## src/rtl/instr_fetch.sv

```systemverilog
// Instruction fetch unit.
// Requests one instruction at a time from instruction memory, presents the
// decoded opcode/operand fields and the instruction address to the decoder,
// and advances the fetch program counter (or takes a jump) when the decoder
// accepts the instruction. A halt request parks the unit after the current
// instruction is accepted; fetching resumes from the saved program counter.
//
// Ports
//   clk           rising-edge clock
//   reset         synchronous active-high reset
//   imem_req      instruction-memory read request
//   imem_addr     read address, valid while imem_req=1
//   imem_ack      memory completion strobe, imem_rdata valid with it
//   imem_rdata    fetched instruction word (opcode [15:12], operand [11:0])
//   instr_valid   opcode/operand/pc_out hold an instruction for the decoder
//   instr_ready   decoder accepts the presented instruction
//   opcode        opcode field of the presented instruction
//   operand       operand field of the presented instruction
//   pc_out        address of the presented instruction
//   jump          jump decision, honoured only on the accept handshake
//   jump_target   jump destination, sampled together with jump
//   halt          request to stop fetching
//
// State    | meaning
// ---------+------------------------------------------------------------
// IDLE     | out of reset, waiting for halt=0 to start fetching
// FETCH    | request outstanding, address held until imem_ack
// HOLD     | instruction presented, waiting for instr_ready
// HALTED   | parked after an accepted instruction, waiting for halt=0

module instr_fetch #(
   parameter int ADDR_W  = 8,
   parameter int INSTR_W = 16
) (
   input  logic               clk,
   input  logic               reset,
   output logic               imem_req,
   output logic [ADDR_W-1:0]  imem_addr,
   input  logic               imem_ack,
   input  logic [INSTR_W-1:0] imem_rdata,
   output logic               instr_valid,
   input  logic               instr_ready,
   output logic [3:0]         opcode,
   output logic [11:0]        operand,
   output logic [ADDR_W-1:0]  pc_out,
   input  logic               jump,
   input  logic [ADDR_W-1:0]  jump_target,
   input  logic               halt
);

   typedef enum logic [1:0] {
      IDLE   = 2'd0,
      FETCH  = 2'd1,
      HOLD   = 2'd2,
      HALTED = 2'd3
   } state_t;

   state_t              state_q, state_d;
   logic [ADDR_W-1:0]   fetch_pc_q, fetch_pc_d;
   logic                imem_req_q, imem_req_d;
   logic [ADDR_W-1:0]   imem_addr_q, imem_addr_d;
   logic                instr_valid_q, instr_valid_d;
   logic [3:0]          opcode_q, opcode_d;
   logic [11:0]         operand_q, operand_d;
   logic [ADDR_W-1:0]   pc_out_q, pc_out_d;
   logic [ADDR_W-1:0]   next_pc;

   always_ff @(posedge clk) begin
      if (reset) begin
         state_q       <= IDLE;
         fetch_pc_q    <= '0;
         imem_req_q    <= 1'b0;
         imem_addr_q   <= '0;
         instr_valid_q <= 1'b0;
         opcode_q      <= '0;
         operand_q     <= '0;
         pc_out_q      <= '0;
      end else begin
         state_q       <= state_d;
         fetch_pc_q    <= fetch_pc_d;
         imem_req_q    <= imem_req_d;
         imem_addr_q   <= imem_addr_d;
         instr_valid_q <= instr_valid_d;
         opcode_q      <= opcode_d;
         operand_q     <= operand_d;
         pc_out_q      <= pc_out_d;
      end
   end

   always_comb begin
      state_d       = state_q;
      fetch_pc_d    = fetch_pc_q;
      imem_req_d    = imem_req_q;
      imem_addr_d   = imem_addr_q;
      instr_valid_d = instr_valid_q;
      opcode_d      = opcode_q;
      operand_d     = operand_q;
      pc_out_d      = pc_out_q;
      // jump overrides the increment, but only on the accept handshake
      next_pc       = jump ? jump_target : fetch_pc_q;

      unique case (state_q)
         IDLE: begin
            if (!halt) begin
               state_d     = FETCH;
               imem_req_d  = 1'b1;
               imem_addr_d = fetch_pc_q;
            end
         end
         FETCH: begin
            // halt is deliberately not looked at: an issued request always completes
            if (imem_ack && imem_req_q) begin
               state_d       = HOLD;
               imem_req_d    = 1'b0;
               instr_valid_d = 1'b1;
               opcode_d      = imem_rdata[15:12];
               operand_d     = imem_rdata[11:0];
               pc_out_d      = fetch_pc_q;
               fetch_pc_d    = fetch_pc_q + ADDR_W'(1);
            end
         end
         HOLD: begin
            if (instr_valid_q && instr_ready) begin
               instr_valid_d = 1'b0;
               fetch_pc_d    = next_pc;
               if (halt) begin
                  state_d = HALTED;
               end else begin
                  state_d     = FETCH;
                  imem_req_d  = 1'b1;
                  imem_addr_d = next_pc;
               end
            end
         end
         HALTED: begin
            if (!halt) begin
               state_d     = FETCH;
               imem_req_d  = 1'b1;
               imem_addr_d = fetch_pc_q;
            end
         end
         default: state_d = IDLE;
      endcase
   end

   assign imem_req    = imem_req_q;
   assign imem_addr   = imem_addr_q;
   assign instr_valid = instr_valid_q;
   assign opcode      = opcode_q;
   assign operand     = operand_q;
   assign pc_out      = pc_out_q;

endmodule

```

## config.mk

```make
export PLATFORM = ihp-sg13g2
export DESIGN_NAME = instr_fetch
export DESIGN_NICKNAME = d
export VERILOG_FILES = /design/src/rtl/instr_fetch.sv
export SDC_FILE = /design/constraint.sdc
export NUM_CORES = 1
export LEC_CHECK = 0
export CORE_MARGIN = 25
export CORE_UTILIZATION = 35
export CTS_CLUSTER_SIZE = 5
export DETAILED_ROUTE_END_ITERATION = 10
export DONT_BUFFER_PORTS = 1
export GPL_TIMING_DRIVEN = 0
export PLACE_DENSITY = 0.61
export SLEW_MARGIN = 20
export SYNTH_ARGS = -nofsm -noshare
export SYNTH_HDL_FRONTEND = slang
export SYNTH_SLANG_ARGS = --single-unit
```

## constraint.sdc

```tcl
create_clock -name clk -period 1.03 [get_ports clk]
set_input_delay 0.103 -clock clk [delete_from_list [all_inputs] [get_ports clk]]
set_output_delay 0.103 -clock clk [all_outputs]
set_load 0.01 [all_outputs]
```

==> results of run 1 <==
## Yosys cell counts
cell type / number
dfrbpq_1: 44
mux2_1: 7
buf_1: 7
or3_1: 1
nand2_1: 57
buf_4: 2
nor2_1: 19
or2_2: 1
tiehi: 1
a22oi_1: 2
nand3_1: 3
nand3b_1: 1
inv_1: 4
buf_2: 6
nor3_2: 3
nand2_2: 2
a21o_1: 2
or2_1: 1
nand4_1: 1
a21oi_2: 1
nor2b_2: 2
o21ai_1: 15
a21oi_1: 47
nand2b_1: 7
and2_1: 3
nor2b_1: 4
nor3_1: 9
a221oi_1: 1
nor4_1: 1
buf_8: 4
## cell families after synthesis
family,Yosys count
compound gates,68
buf+inv,23
flops,44
mux,7
other cells,1
simple gates,115
## cell type report
class | count | area (um2)
Clock inverter | 4 | 21.8
Buffer | 19 | 312
Sequential cell | 44 | 2160
Fill cell | 645 | 5590
Multi-Input combinational cell | 190 | 1910
Inverter | 4 | 21.8
Tie cell | 44 | 319
Clock buffer | 9 | 131
Timing Repair Buffer | 66 | 969
## registers in the layout, indices dropped and copies added (netlist names)
signal,flops
pc_out,8
state_q,2
imem_addr,8
instr_valid,1
operand,12
opcode,4
fetch_pc_q,8
imem_req,1
## what timing repair did
item / 4_1_cts / 5_1_grt
endpoints found under the hold margin: 16 / 0
pin swaps: 7 / 33
hold buffers: 16 / 0
setup buffers: 17 / 18
resized for setup: 42 / 52
setup endpoints to repair: 43 / 38
## critical path: cells and delay by family (launching register included)
family,cells,cell delay (ns)
buffers and inverters,3,0.26
and+or+nand+nor,2,0.21
DFF,1,0.19
AOI/OAI and AO/OA,2,0.26
## placed cells by master (no fill, tap or decap), types with 2 or more instances in the layout
cell,instances
nand2_1,45
tiehi,44
dfrbpq_1,39
buf_1,38
a21oi_1,34
dlygate4sd3_1,16
o21ai_1,15
nand2_2,14
a21oi_2,14
buf_4,14
nor2_1,14
buf_8,10
nor3_2,9
buf_16,8
buf_2,8
inv_1,8
mux2_1,7
nand2b_1,7
nor2_2,5
dfrbpq_2,5
nor2b_1,4
nand3_1,3
nor3_1,3
nor2b_2,2
and2_1,2
a22oi_1,2
a21o_1,2
## per-layer routing
layer / vias up / global-route usage
Metal1: 1101 / -
Metal2: 922 / 0.119
Metal3: 27 / 0.0903
Metal4: 0 / 0
Metal5: - / 0
## worst max-delay path by stage
stage / slack [ns] / from / cells after the start / to
finish: -0.04 / state_q[0] / 7 / imem_addr[4]
global route: -0.11 / state_q[1] / 8 / imem_addr[4]
CTS: -0.06 / state_q[0] / 7 / imem_addr[4]
detailed placement: -0.39 / imem_req / 8 / pc_out[0]
global placement: -0.02 / fetch_pc_q[0] / 6 / fetch_pc_q[5]
floorplan: 0.12 / fetch_pc_q[0] / 6 / fetch_pc_q[5]
## where the power goes
| group | switching [W] | internal, W |
|---|---|---|
| Sequential | 0.0000304 | 0.00236 |
| Combinational | 0.000161 | 0.000188 |
| Clock | 0.000397 | 0.000333 |
## through the flow
| step | setup TNS [ns] | utilization |
|---|---|---|
| final | -0.302 | 0.511 |
| after global routing | -2.06 | 0.511 |
| after CTS | -0.287 | 0.469 |
| after detailed placement | -11.69 | 0.399 |
| after global placement | -0.0405 | 0.389 |
| after floorplan | 0 | - |
==> impl_metrics.py, run 1 <==
metrics = {
    "status": {
        "status": "finished, violations left",
        "violations": "setup timing",
    },
    "worst_hold_path": {
        "min_from": "jump_target[4]",
        "hold_end": "imem_addr[4]",
        "hold_path_class": "in -> reg",
        "holdPathStages": 2,
    },
    "sta": {
        "rsz0062_at_grt": "yes",
        "worst_slack_ns": -0.0409,
        "setup_viol": 21,
        "clock.fmax_mhz": 934,
        "maxSlewHeadroom": 0.917,
        "hold_viol": 0,
        "hold-worst-slack_ns": 0.0368,
        "tightest_slew_ns": 0.207,
        "fin_crit_ns": 1.07,
        "fin_crit_sh": 1.04,
        "drv_slew": 0,
        "drv_fanout": 0,
        "skew_ns": 0.00408,
    },
    "route": {
        "ant_nets": 0,
        "first_pass_iters": 4,
        "drt_wl_total_um": 10100,
        "route.detailed.drc": 0,
        "metal4WireLength_um": 121,
        "num_vias": 2050,
        "highest_layer": "Metal4",
        "vias_per_cell": 5.39,
        "first_iter_violations": 115,
        "dr_wl_metal3_um": 4690,
        "wl_metal2_um": 5280,
        "wl_per_cell_um": 26.6,
    },
    "clock_tree": {
        "cts_tree": "built",
        "cts_made_buffers": 9,
        "cts.path.max_buffers": 2,
        "numClockSinks": 44,
        "clock-root-buffer": "buf_4",
        "h-tree-depth": 3,
        "clk_latency_ns": 0.23,
        "clkSlewWorstSetupHoldPaths_ns": 0.04,
    },
    "setup_path": {
        "r2r_slack_ns": -0.04,
        "slowest_stage": "dfrbpq_2",
        "crit_type": "reg -> reg",
        "slowest_delay_ns": 0.19,
        "crit_chain": "nor2b_2 > buf_2 > or2_2 > a21o_1 > buf_8 > buf_16 > a221oi_1",
        "endpoint_kind": "flop",
        "r2r-start": "state_q[0]",
        "crit_fanout": 8,
        "critPathArrivalTime_ns": 1.16,
        "worstReg2RegEnd": "imem_addr[4]",
        "cp-start-kind": "flop",
        "r2r_cells": 7,
        "worstPathRequired_ns": 1.12,
    },
    "floorplanning": {
        "die_w_um": 159,
        "core_um2": 11400,
        "die_h_um": 159,
        "n_tap_cell": 0,
        "start_util": 0.361,
        "row_count": 28,
        "io_pins": 64,
        "dieArea_um2": 25200,
    },
    "synth": {
        "synth-compound-area-share": 0.155,
        "muxShareOfSynthArea": 0.0308,
        "yosys.area_share.simple": 0.230,
        "synth_area_leaders": "dfrbpq_1 (52%), a21oi_1 (10%), nand2_1 (10%), nor2_1 (3.3%), o21ai_1 (3.3%)",
        "synth-xor-area-share": 0,
        "synth_top_area_cell": "dfrbpq_1",
        "synth_top_area_frac": 0.522,
        "synth_cell_types": 30,
        "seq_area_frac_synth": 0.522,
        "syn_inst": 258,
        "syn-cell-area_um2": 4130,
        "synth_comb_area_leader": "simple AND/OR/NAND/NOR gates",
        "yosys_warnings": 1,
        "ys_seq_elements": 44,
        "syn_avg_cell_area_um2": 16.0,
    },
    "global_route": {
        "grt_pass1_vias": 2007,
        "grt_first_pass_wirelength_um": 14500,
        "track_usage": 0.0516,
        "antenna_found_initial": 0,
        "grt_max_degree": 9,
        "grt_overflow": 0,
    },
    "power": {
        "finalPower_w": 0.00347,
        "peakVddDrop_mv": 9.19,
        "leakagePower_nw": 391,
        "powerDensity_nw_per_um2": 594,
    },
    "placement": {
        "portBuffers": 0,
        "placed_area_um2": 4570,
        "place_ws_ns": -0.387,
        "placed_cells": 318,
        "dp_hpwl_um": 7280,
        "place.gp.congestion": 0.506,
    },
    "final_layout": {
        "final_cells": 380,
        "area_delta_synth_final_pct": 41.5,
        "drive_gt1_frac": 0.242,
        "stdcell_area_um2": 5840,
        "nNetsFinal": 408,
        "antenna_cells": 0,
    },
    "job": {
        "max_cap_violations": 0,
    },
}
No activity file was read; power rests on OpenSTA's default activity.
==> run 2, diff against run 1 <==
- clock period: 1.03 -> 1.05 ns (I/O delays scaled with it)
==> run 2 against run 1 <==
  * The flow still finishes with violations (setup timing)
  * Flip-flop and latch count is the same
  * Routed wire length rose by 0.65%
  * Sequential power shrank 2%
  * First-iteration DRC count increased by 7.0%
  * Design area shrank 0.31%
  * Via count increased by 0.63%
  * Critical path depth grew 1
  * Highest routed layer is now Metal5
  * Maximum frequency shrank 0.54%
  * Final cell count decreased by 0.79%
==> impl_metrics.py, run 2 (synthesis gave the netlist of run 1 again) <==
metrics = {
    "route": {
        "wl_metal2_um": 5160,
        "dr_wl_metal3_um": 4720,
        "wl_per_cell_um": 26.9,
        "drt_wl_total_um": 10200,
        "first_pass_iters": 4,
        "num_vias": 2063,
        "metal4WireLength_um": 265,
        "first_iter_violations": 123,
        "route.detailed.drc": 0,
        "vias_per_cell": 5.47,
        "ant_nets": 0,
    },
    "final_layout": {
        "layout_commonest_cell": "tiehi",
        "final_cells": 377,
        "layout_common_cells": "tiehi (44), nand2_1 (40), dfrbpq_1 (39)",
        "area_delta_synth_final_pct": 41.1,
        "largest_reg_flops": 12,
        "drive_gt1_frac": 0.247,
        "antenna_cells": 0,
        "nNetsFinal": 405,
    },
    "clock_tree": {
        "h-tree-depth": 3,
        "clock-root-buffer": "buf_4",
        "cts.path.max_buffers": 2,
        "clk_latency_ns": 0.23,
        "cts_made_buffers": 9,
        "numClockSinks": 44,
        "cts_tree": "built",
        "clkSlewWorstSetupHoldPaths_ns": 0.05,
    },
    "power": {
        "power.switching_w": 0.000577,
        "seq_power_share": 0.689,
        "peakVddDrop_mv": 9.11,
        "sw_frac_of_total": 0.169,
        "comb_power_share": 0.101,
        "intPower_w": 0.00283,
        "powerDensity_nw_per_um2": 585,
        "leakagePower_nw": 390,
        "clock_power_share": 0.210,
    },
    "sta": {
        "hold-worst-slack_ns": 0.0441,
        "skew_ns": 0.00320,
        "drv_fanout": 0,
        "worst_slack_ns": -0.0267,
        "tightest_slew_ns": 0.203,
        "clock.fmax_mhz": 929,
        "fin_crit_ns": 1.08,
        "setup_viol": 6,
        "final.setup.tns_ns": -0.0519,
        "fin_crit_sh": 1.03,
        "hold_viol": 0,
        "maxSlewHeadroom": 0.919,
        "rsz0062_at_grt": "yes",
        "drv_slew": 0,
    },
    "worst_hold_path": {
        "min_from": "jump_target[4]",
        "holdPathStages": 2,
        "hold_path_class": "in -> reg",
        "hold_end": "imem_addr[4]",
    },
    "status": {
        "violations": "setup timing",
        "status": "finished, violations left",
    },
    "setup_path": {
        "crit_type": "reg -> reg",
        "r2r_cells": 8,
        "crit_chain": "buf_2 > nand2b_1 > buf_2 > buf_8 > o21ai_1 > buf_4 > a21oi_1 > nor3_2",
        "cp_common_cell": "buf_2",
        "endpoint_kind": "flop",
        "crit_fanout": 8,
        "slowest_stage": "dfrbpq_2",
        "critPathArrivalTime_ns": 1.18,
        "worst-path-buf-inv": 4,
        "r2r-start": "state_q[1]",
        "cp-start-kind": "flop",
        "path_delay_family": "buffers and inverters",
        "slowest_delay_ns": 0.21,
        "worstReg2RegEnd": "fetch_pc_q[4]",
        "worstPathRequired_ns": 1.15,
        "r2r_slack_ns": -0.03,
    },
    "floorplanning": {
        "core_um2": 11400,
        "io_pins": 64,
        "start_util": 0.361,
        "n_tap_cell": 0,
        "dieArea_um2": 25200,
        "die_w_um": 159,
        "row_count": 28,
        "die_h_um": 159,
    },
    "global_route": {
        "track_usage": 0.0515,
        "gr-usage-metal2": 0.117,
        "grt_max_degree": 9,
        "antenna_found_initial": 0,
        "grtUsagemetal3": 0.0902,
        "grt_overflow": 0,
        "top_usage_layer": "Metal2",
        "grt_pass1_vias": 2020,
        "grt_first_pass_wirelength_um": 14400,
        "grt_util_metal4": 0.00123,
    },
    "placement": {
        "portBuffers": 0,
        "dp_hpwl_um": 7280,
        "placed_cells": 318,
        "place.gp.congestion": 0.506,
    },
    "job": {
        "max_cap_violations": 0,
    },
}
-- run 2: cell count changes in the layout (fill, tap and decap cells not counted) --
cell / before / now
a21oi_1: 34 / 38
a21oi_2: 14 / 10
buf_1: 38 / 36
buf_16: 8 / 9
buf_2: 8 / 10
buf_4: 14 / 11
buf_8: 10 / 9
nand2_1: 45 / 40
nand2_2: 14 / 19
nor2_1: 14 / 13
nor2_2: 5 / 6
-- run 2: cell type report --
type                            instances  area (um2)
Timing Repair Buffer                   65         960
Sequential cell                        44        2160
Clock inverter                          4        21.8
Buffer                                 17         303
Clock buffer                            9         131
Inverter                                4        21.8
Multi-Input combinational cell        190        1910
Tie cell                               44         319
Fill cell                             647        5600
-- run 2: power by group through the flow --
stage | clock network, W | registers, W | logic [W]
global placement | 0 | 0.00237 | 0.000161
finish | 0.000716 | 0.00235 | 0.000345
floorplan | 0 | 0.00236 | 0.000130
CTS | 0.000741 | 0.00235 | 0.000267
detailed placement | 0 | 0.00238 | 0.000175
global route | 0.000817 | 0.00235 | 0.000375
-- run 2: through the flow --
stage                     worst slack (ns)   util  total power (W)  area (um2)
after CTS                          -0.0441  0.461          0.00335        5270
after global routing               -0.0878  0.510          0.00354        5830
after floorplan                      0.142      -          0.00249        4440
after global placement            0.000667  0.389          0.00254        4440
final                              -0.0267  0.510          0.00341        5830
after detailed placement            -0.367  0.399          0.00255        4570
-- run 2: how the worst max path moves through the flow --
| stage | end | slack [ns] | cells after the start | startpoint |
|---|---|---|---|---|
| floorplan | fetch_pc_q[5] | 0.14 | 6 | fetch_pc_q[0] |
| finish | fetch_pc_q[4] | -0.03 | 8 | state_q[1] |
| detailed placement | pc_out[0] | -0.37 | 8 | imem_req |
| CTS | imem_addr[4] | -0.04 | 7 | state_q[0] |
| global route | fetch_pc_q[4] | -0.09 | 8 | state_q[1] |
| global placement | fetch_pc_q[5] | 0.0007 | 6 | fetch_pc_q[0] |
-- run 2: timing repair --
item,4_1_cts,5_1_grt
gates resized for setup,36,62
hold buffers,16,0
hold endpoints to repair,16,0
endpoints found under the setup margin,43,38
pin swaps,6,33
setup buffers,17,16
-- run 2: layer usage --
layer / share of wire / vias up
Metal5: 0.0013 / -
Metal4: 0.026 / 2
Metal3: 0.46 / 39
Metal2: 0.51 / 924
Metal1: - / 1098
-- run 2: worst reg2reg max path, stage delays in order, from the launching register on --
cell and delay (ns):
dfrbpq_2 0.21, buf_2 0.08, nand2b_1 0.05, buf_2 0.10, buf_8 0.09, o21ai_1 0.10
buf_4 0.15, a21oi_1 0.09, nor3_2 0.09
==> run 3, diff against run 2 <==
- SETUP_SLACK_MARGIN: default -> 0.2
==> run 3 against run 2 <==
  * The flow still finishes with violations (setup timing)
  * Flip-flop and latch count unchanged
  * Routed wire length up 2.0%
  * Combinational power up 2%
  * Critical path depth down 1
  * Via count down 0.82%
  * Design area up 3.0%
  * Clock-buffer cell count up 3
  * Register-to-register slack worse by 0.02 ns
  * Clock skew up 0.0042 ns
  * Sequential power about the same
  * Highest routed layer is now Metal4
==> impl_metrics.py, run 3 (synthesis gave the netlist of run 1 again) <==
metrics = {
    "floorplanning": {
        "die_w_um": 159,
        "io_pins": 64,
        "n_tap_cell": 0,
        "die_h_um": 159,
        "row_count": 28,
        "core_um2": 11400,
        "start_util": 0.361,
        "dieArea_um2": 25200,
    },
    "sta": {
        "drv_fanout": 0,
        "setup_viol": 20,
        "tightest_slew_ns": 0.275,
        "drv_slew": 0,
        "skew_ns": 0.00736,
        "hold_viol": 0,
        "rsz0062_at_grt": "yes",
        "maxSlewHeadroom": 0.890,
        "fin_crit_sh": 1.04,
        "clock.fmax_mhz": 912,
        "final.setup.tns_ns": -0.296,
        "fin_crit_ns": 1.10,
        "worst_slack_ns": -0.0461,
    },
    "final_layout": {
        "layout_commonest_cell": "tiehi",
        "layout_common_cells": "tiehi (44), dfrbpq_1 (38), nand2_1 (31)",
        "drive_gt1_frac": 0.322,
        "fill_cells": 642,
        "nNetsFinal": 398,
        "largest_reg_flops": 12,
        "area_delta_synth_final_pct": 45.3,
        "antenna_cells": 0,
    },
    "clock_tree": {
        "clock-root-buffer": "buf_4",
        "h-tree-depth": 3,
        "cts_made_buffers": 9,
        "clkSlewWorstSetupHoldPaths_ns": 0.05,
        "numClockSinks": 44,
        "cts.path.max_buffers": 2,
        "clk_latency_ns": 0.24,
        "cts_tree": "built",
    },
    "setup_path": {
        "crit_fanout": 8,
        "crit_chain": "nor2b_2 > buf_8 > or2_2 > a21o_1 > buf_8 > buf_16 > a221oi_1",
        "r2r_cells": 7,
        "crit_type": "reg -> reg",
        "cp_common_cell": "buf_8",
        "critPathArrivalTime_ns": 1.19,
        "worstPathRequired_ns": 1.14,
        "slowest_delay_ns": 0.20,
        "cp-start-kind": "flop",
        "endpoint_kind": "flop",
        "r2r_slack_ns": -0.05,
        "slowest_stage": "dfrbpq_2",
        "worstReg2RegEnd": "imem_addr[4]",
        "r2r-start": "state_q[0]",
    },
    "global_route": {
        "antenna_found_initial": 0,
        "grt_max_degree": 9,
        "grt_first_pass_wirelength_um": 15700,
        "grt_overflow": 0,
        "track_usage": 0.0555,
        "grt_pass1_vias": 2165,
    },
    "power": {
        "intPower_w": 0.00286,
        "sw_frac_of_total": 0.177,
        "clock_power_share": 0.225,
        "powerDensity_nw_per_um2": 579,
        "power.switching_w": 0.000615,
        "peakVddDrop_mv": 7.66,
        "leakagePower_nw": 384,
        "comb_power_share": 0.101,
        "seq_power_share": 0.674,
        "finalPower_w": 0.00348,
    },
    "route": {
        "ant_nets": 0,
        "first_iter_violations": 99,
        "num_vias": 2046,
        "first_pass_iters": 4,
        "wl_per_cell_um": 27.8,
        "drt_wl_total_um": 10400,
        "dr_wl_metal3_um": 4930,
        "vias_per_cell": 5.49,
        "metal4WireLength_um": 114,
        "wl_metal2_um": 5320,
        "route.detailed.drc": 0,
    },
    "status": {
        "status": "finished, violations left",
        "violations": "setup timing",
    },
    "placement": {
        "portBuffers": 0,
        "dp_hpwl_um": 7280,
        "place.gp.congestion": 0.519,
    },
    "worst_hold_path": {
        "hold_end": "imem_addr[4]",
        "min_from": "jump_target[4]",
        "hold_path_class": "in -> reg",
        "holdPathStages": 2,
    },
    "job": {
        "max_cap_violations": 0,
    },
}
-- run 3: changes by cell type in the layout (fill, tap and decap cells not counted), moves of 4 or more --
cell and change:
a21oi_2 +19, a21oi_1 -19, nor2_2 -5, nand2_2 +9, nand2_1 -9, buf_8 +4, buf_1 -8, nor2_1 +5
buf_2 -4
-- run 3: power by group through the flow --
stage          clock network, W  registers (W)  logic [W]
4_1_cts                0.000791        0.00234   0.000325
5_1_grt                0.000858        0.00234   0.000379
6_report               0.000783        0.00234   0.000351
3_5_place_dp                  0        0.00238   0.000181
2_1_floorplan                 0        0.00236   0.000135
3_3_place_gp                  0        0.00238   0.000165
-- run 3: timing repair --
action                     4_1_cts  5_1_grt
setup buffers                   16        6
hold endpoints to repair        16        1
resized for setup              100       18
pin swaps                       39       24
hold buffers                    16        1
setup endpoints to repair       43       44
-- run 3: stage by stage --
step                      hold slack, ns  instances  area (um2)  utilization  worst slack (ns)
final                             0.0288        373        6000        0.525           -0.0461
after detailed placement           0.217        318        4590        0.402            -0.376
after floorplan                    0.211        301        4470            -             0.174
after global placement             0.213        301        4470        0.391            0.0221
after CTS                        0.00745        366        5820        0.509           -0.0410
after global routing              0.0192        373        6000        0.525           -0.0945
-- run 3: worst max path at each step --
| stage | startpoint | endpoint | slack (ns) | cells past startpoint |
|---|---|---|---|---|
| floorplan | state_q[0] | imem_addr[4] | 0.17 | 5 |
| global placement | imem_req | fetch_pc_q[7] | 0.02 | 6 |
| detailed placement | imem_req | operand[10] | -0.38 | 8 |
| CTS | state_q[0] | imem_addr[4] | -0.04 | 7 |
| global route | state_q[0] | imem_addr[4] | -0.09 | 8 |
| finish | state_q[0] | imem_addr[4] | -0.05 | 7 |
-- run 3: per-layer routing --
metal,up-vias,GRT usage,share of wire
Metal1,1087,-,-
Metal5,-,0,0
Metal4,0,0,0.011
Metal2,934,0.130,0.51
Metal3,25,0.0957,0.48
-- run 3: area by class of cell --
type | instances | area, um2 | area share
sequential | 44 | 2170 | 0.361
multi-input combinational | 190 | 2020 | 0.336
timing repair buffer | 56 | 973 | 0.162
buffer | 19 | 328 | 0.0547
tie | 44 | 319 | 0.0532
clock buffer | 12 | 152 | 0.0254
clock inverter | 4 | 21.8 | 0.00363
inverter | 4 | 21.8 | 0.00363
-- run 3: worst max-delay path, delay by kind of cell (launching register included) --
family | cells | cell delay, ns
DFF | 1 | 0.20
and+or+nand+nor | 2 | 0.24
buffers and inverters | 3 | 0.23
AOI/OAI and AO/OA | 2 | 0.27
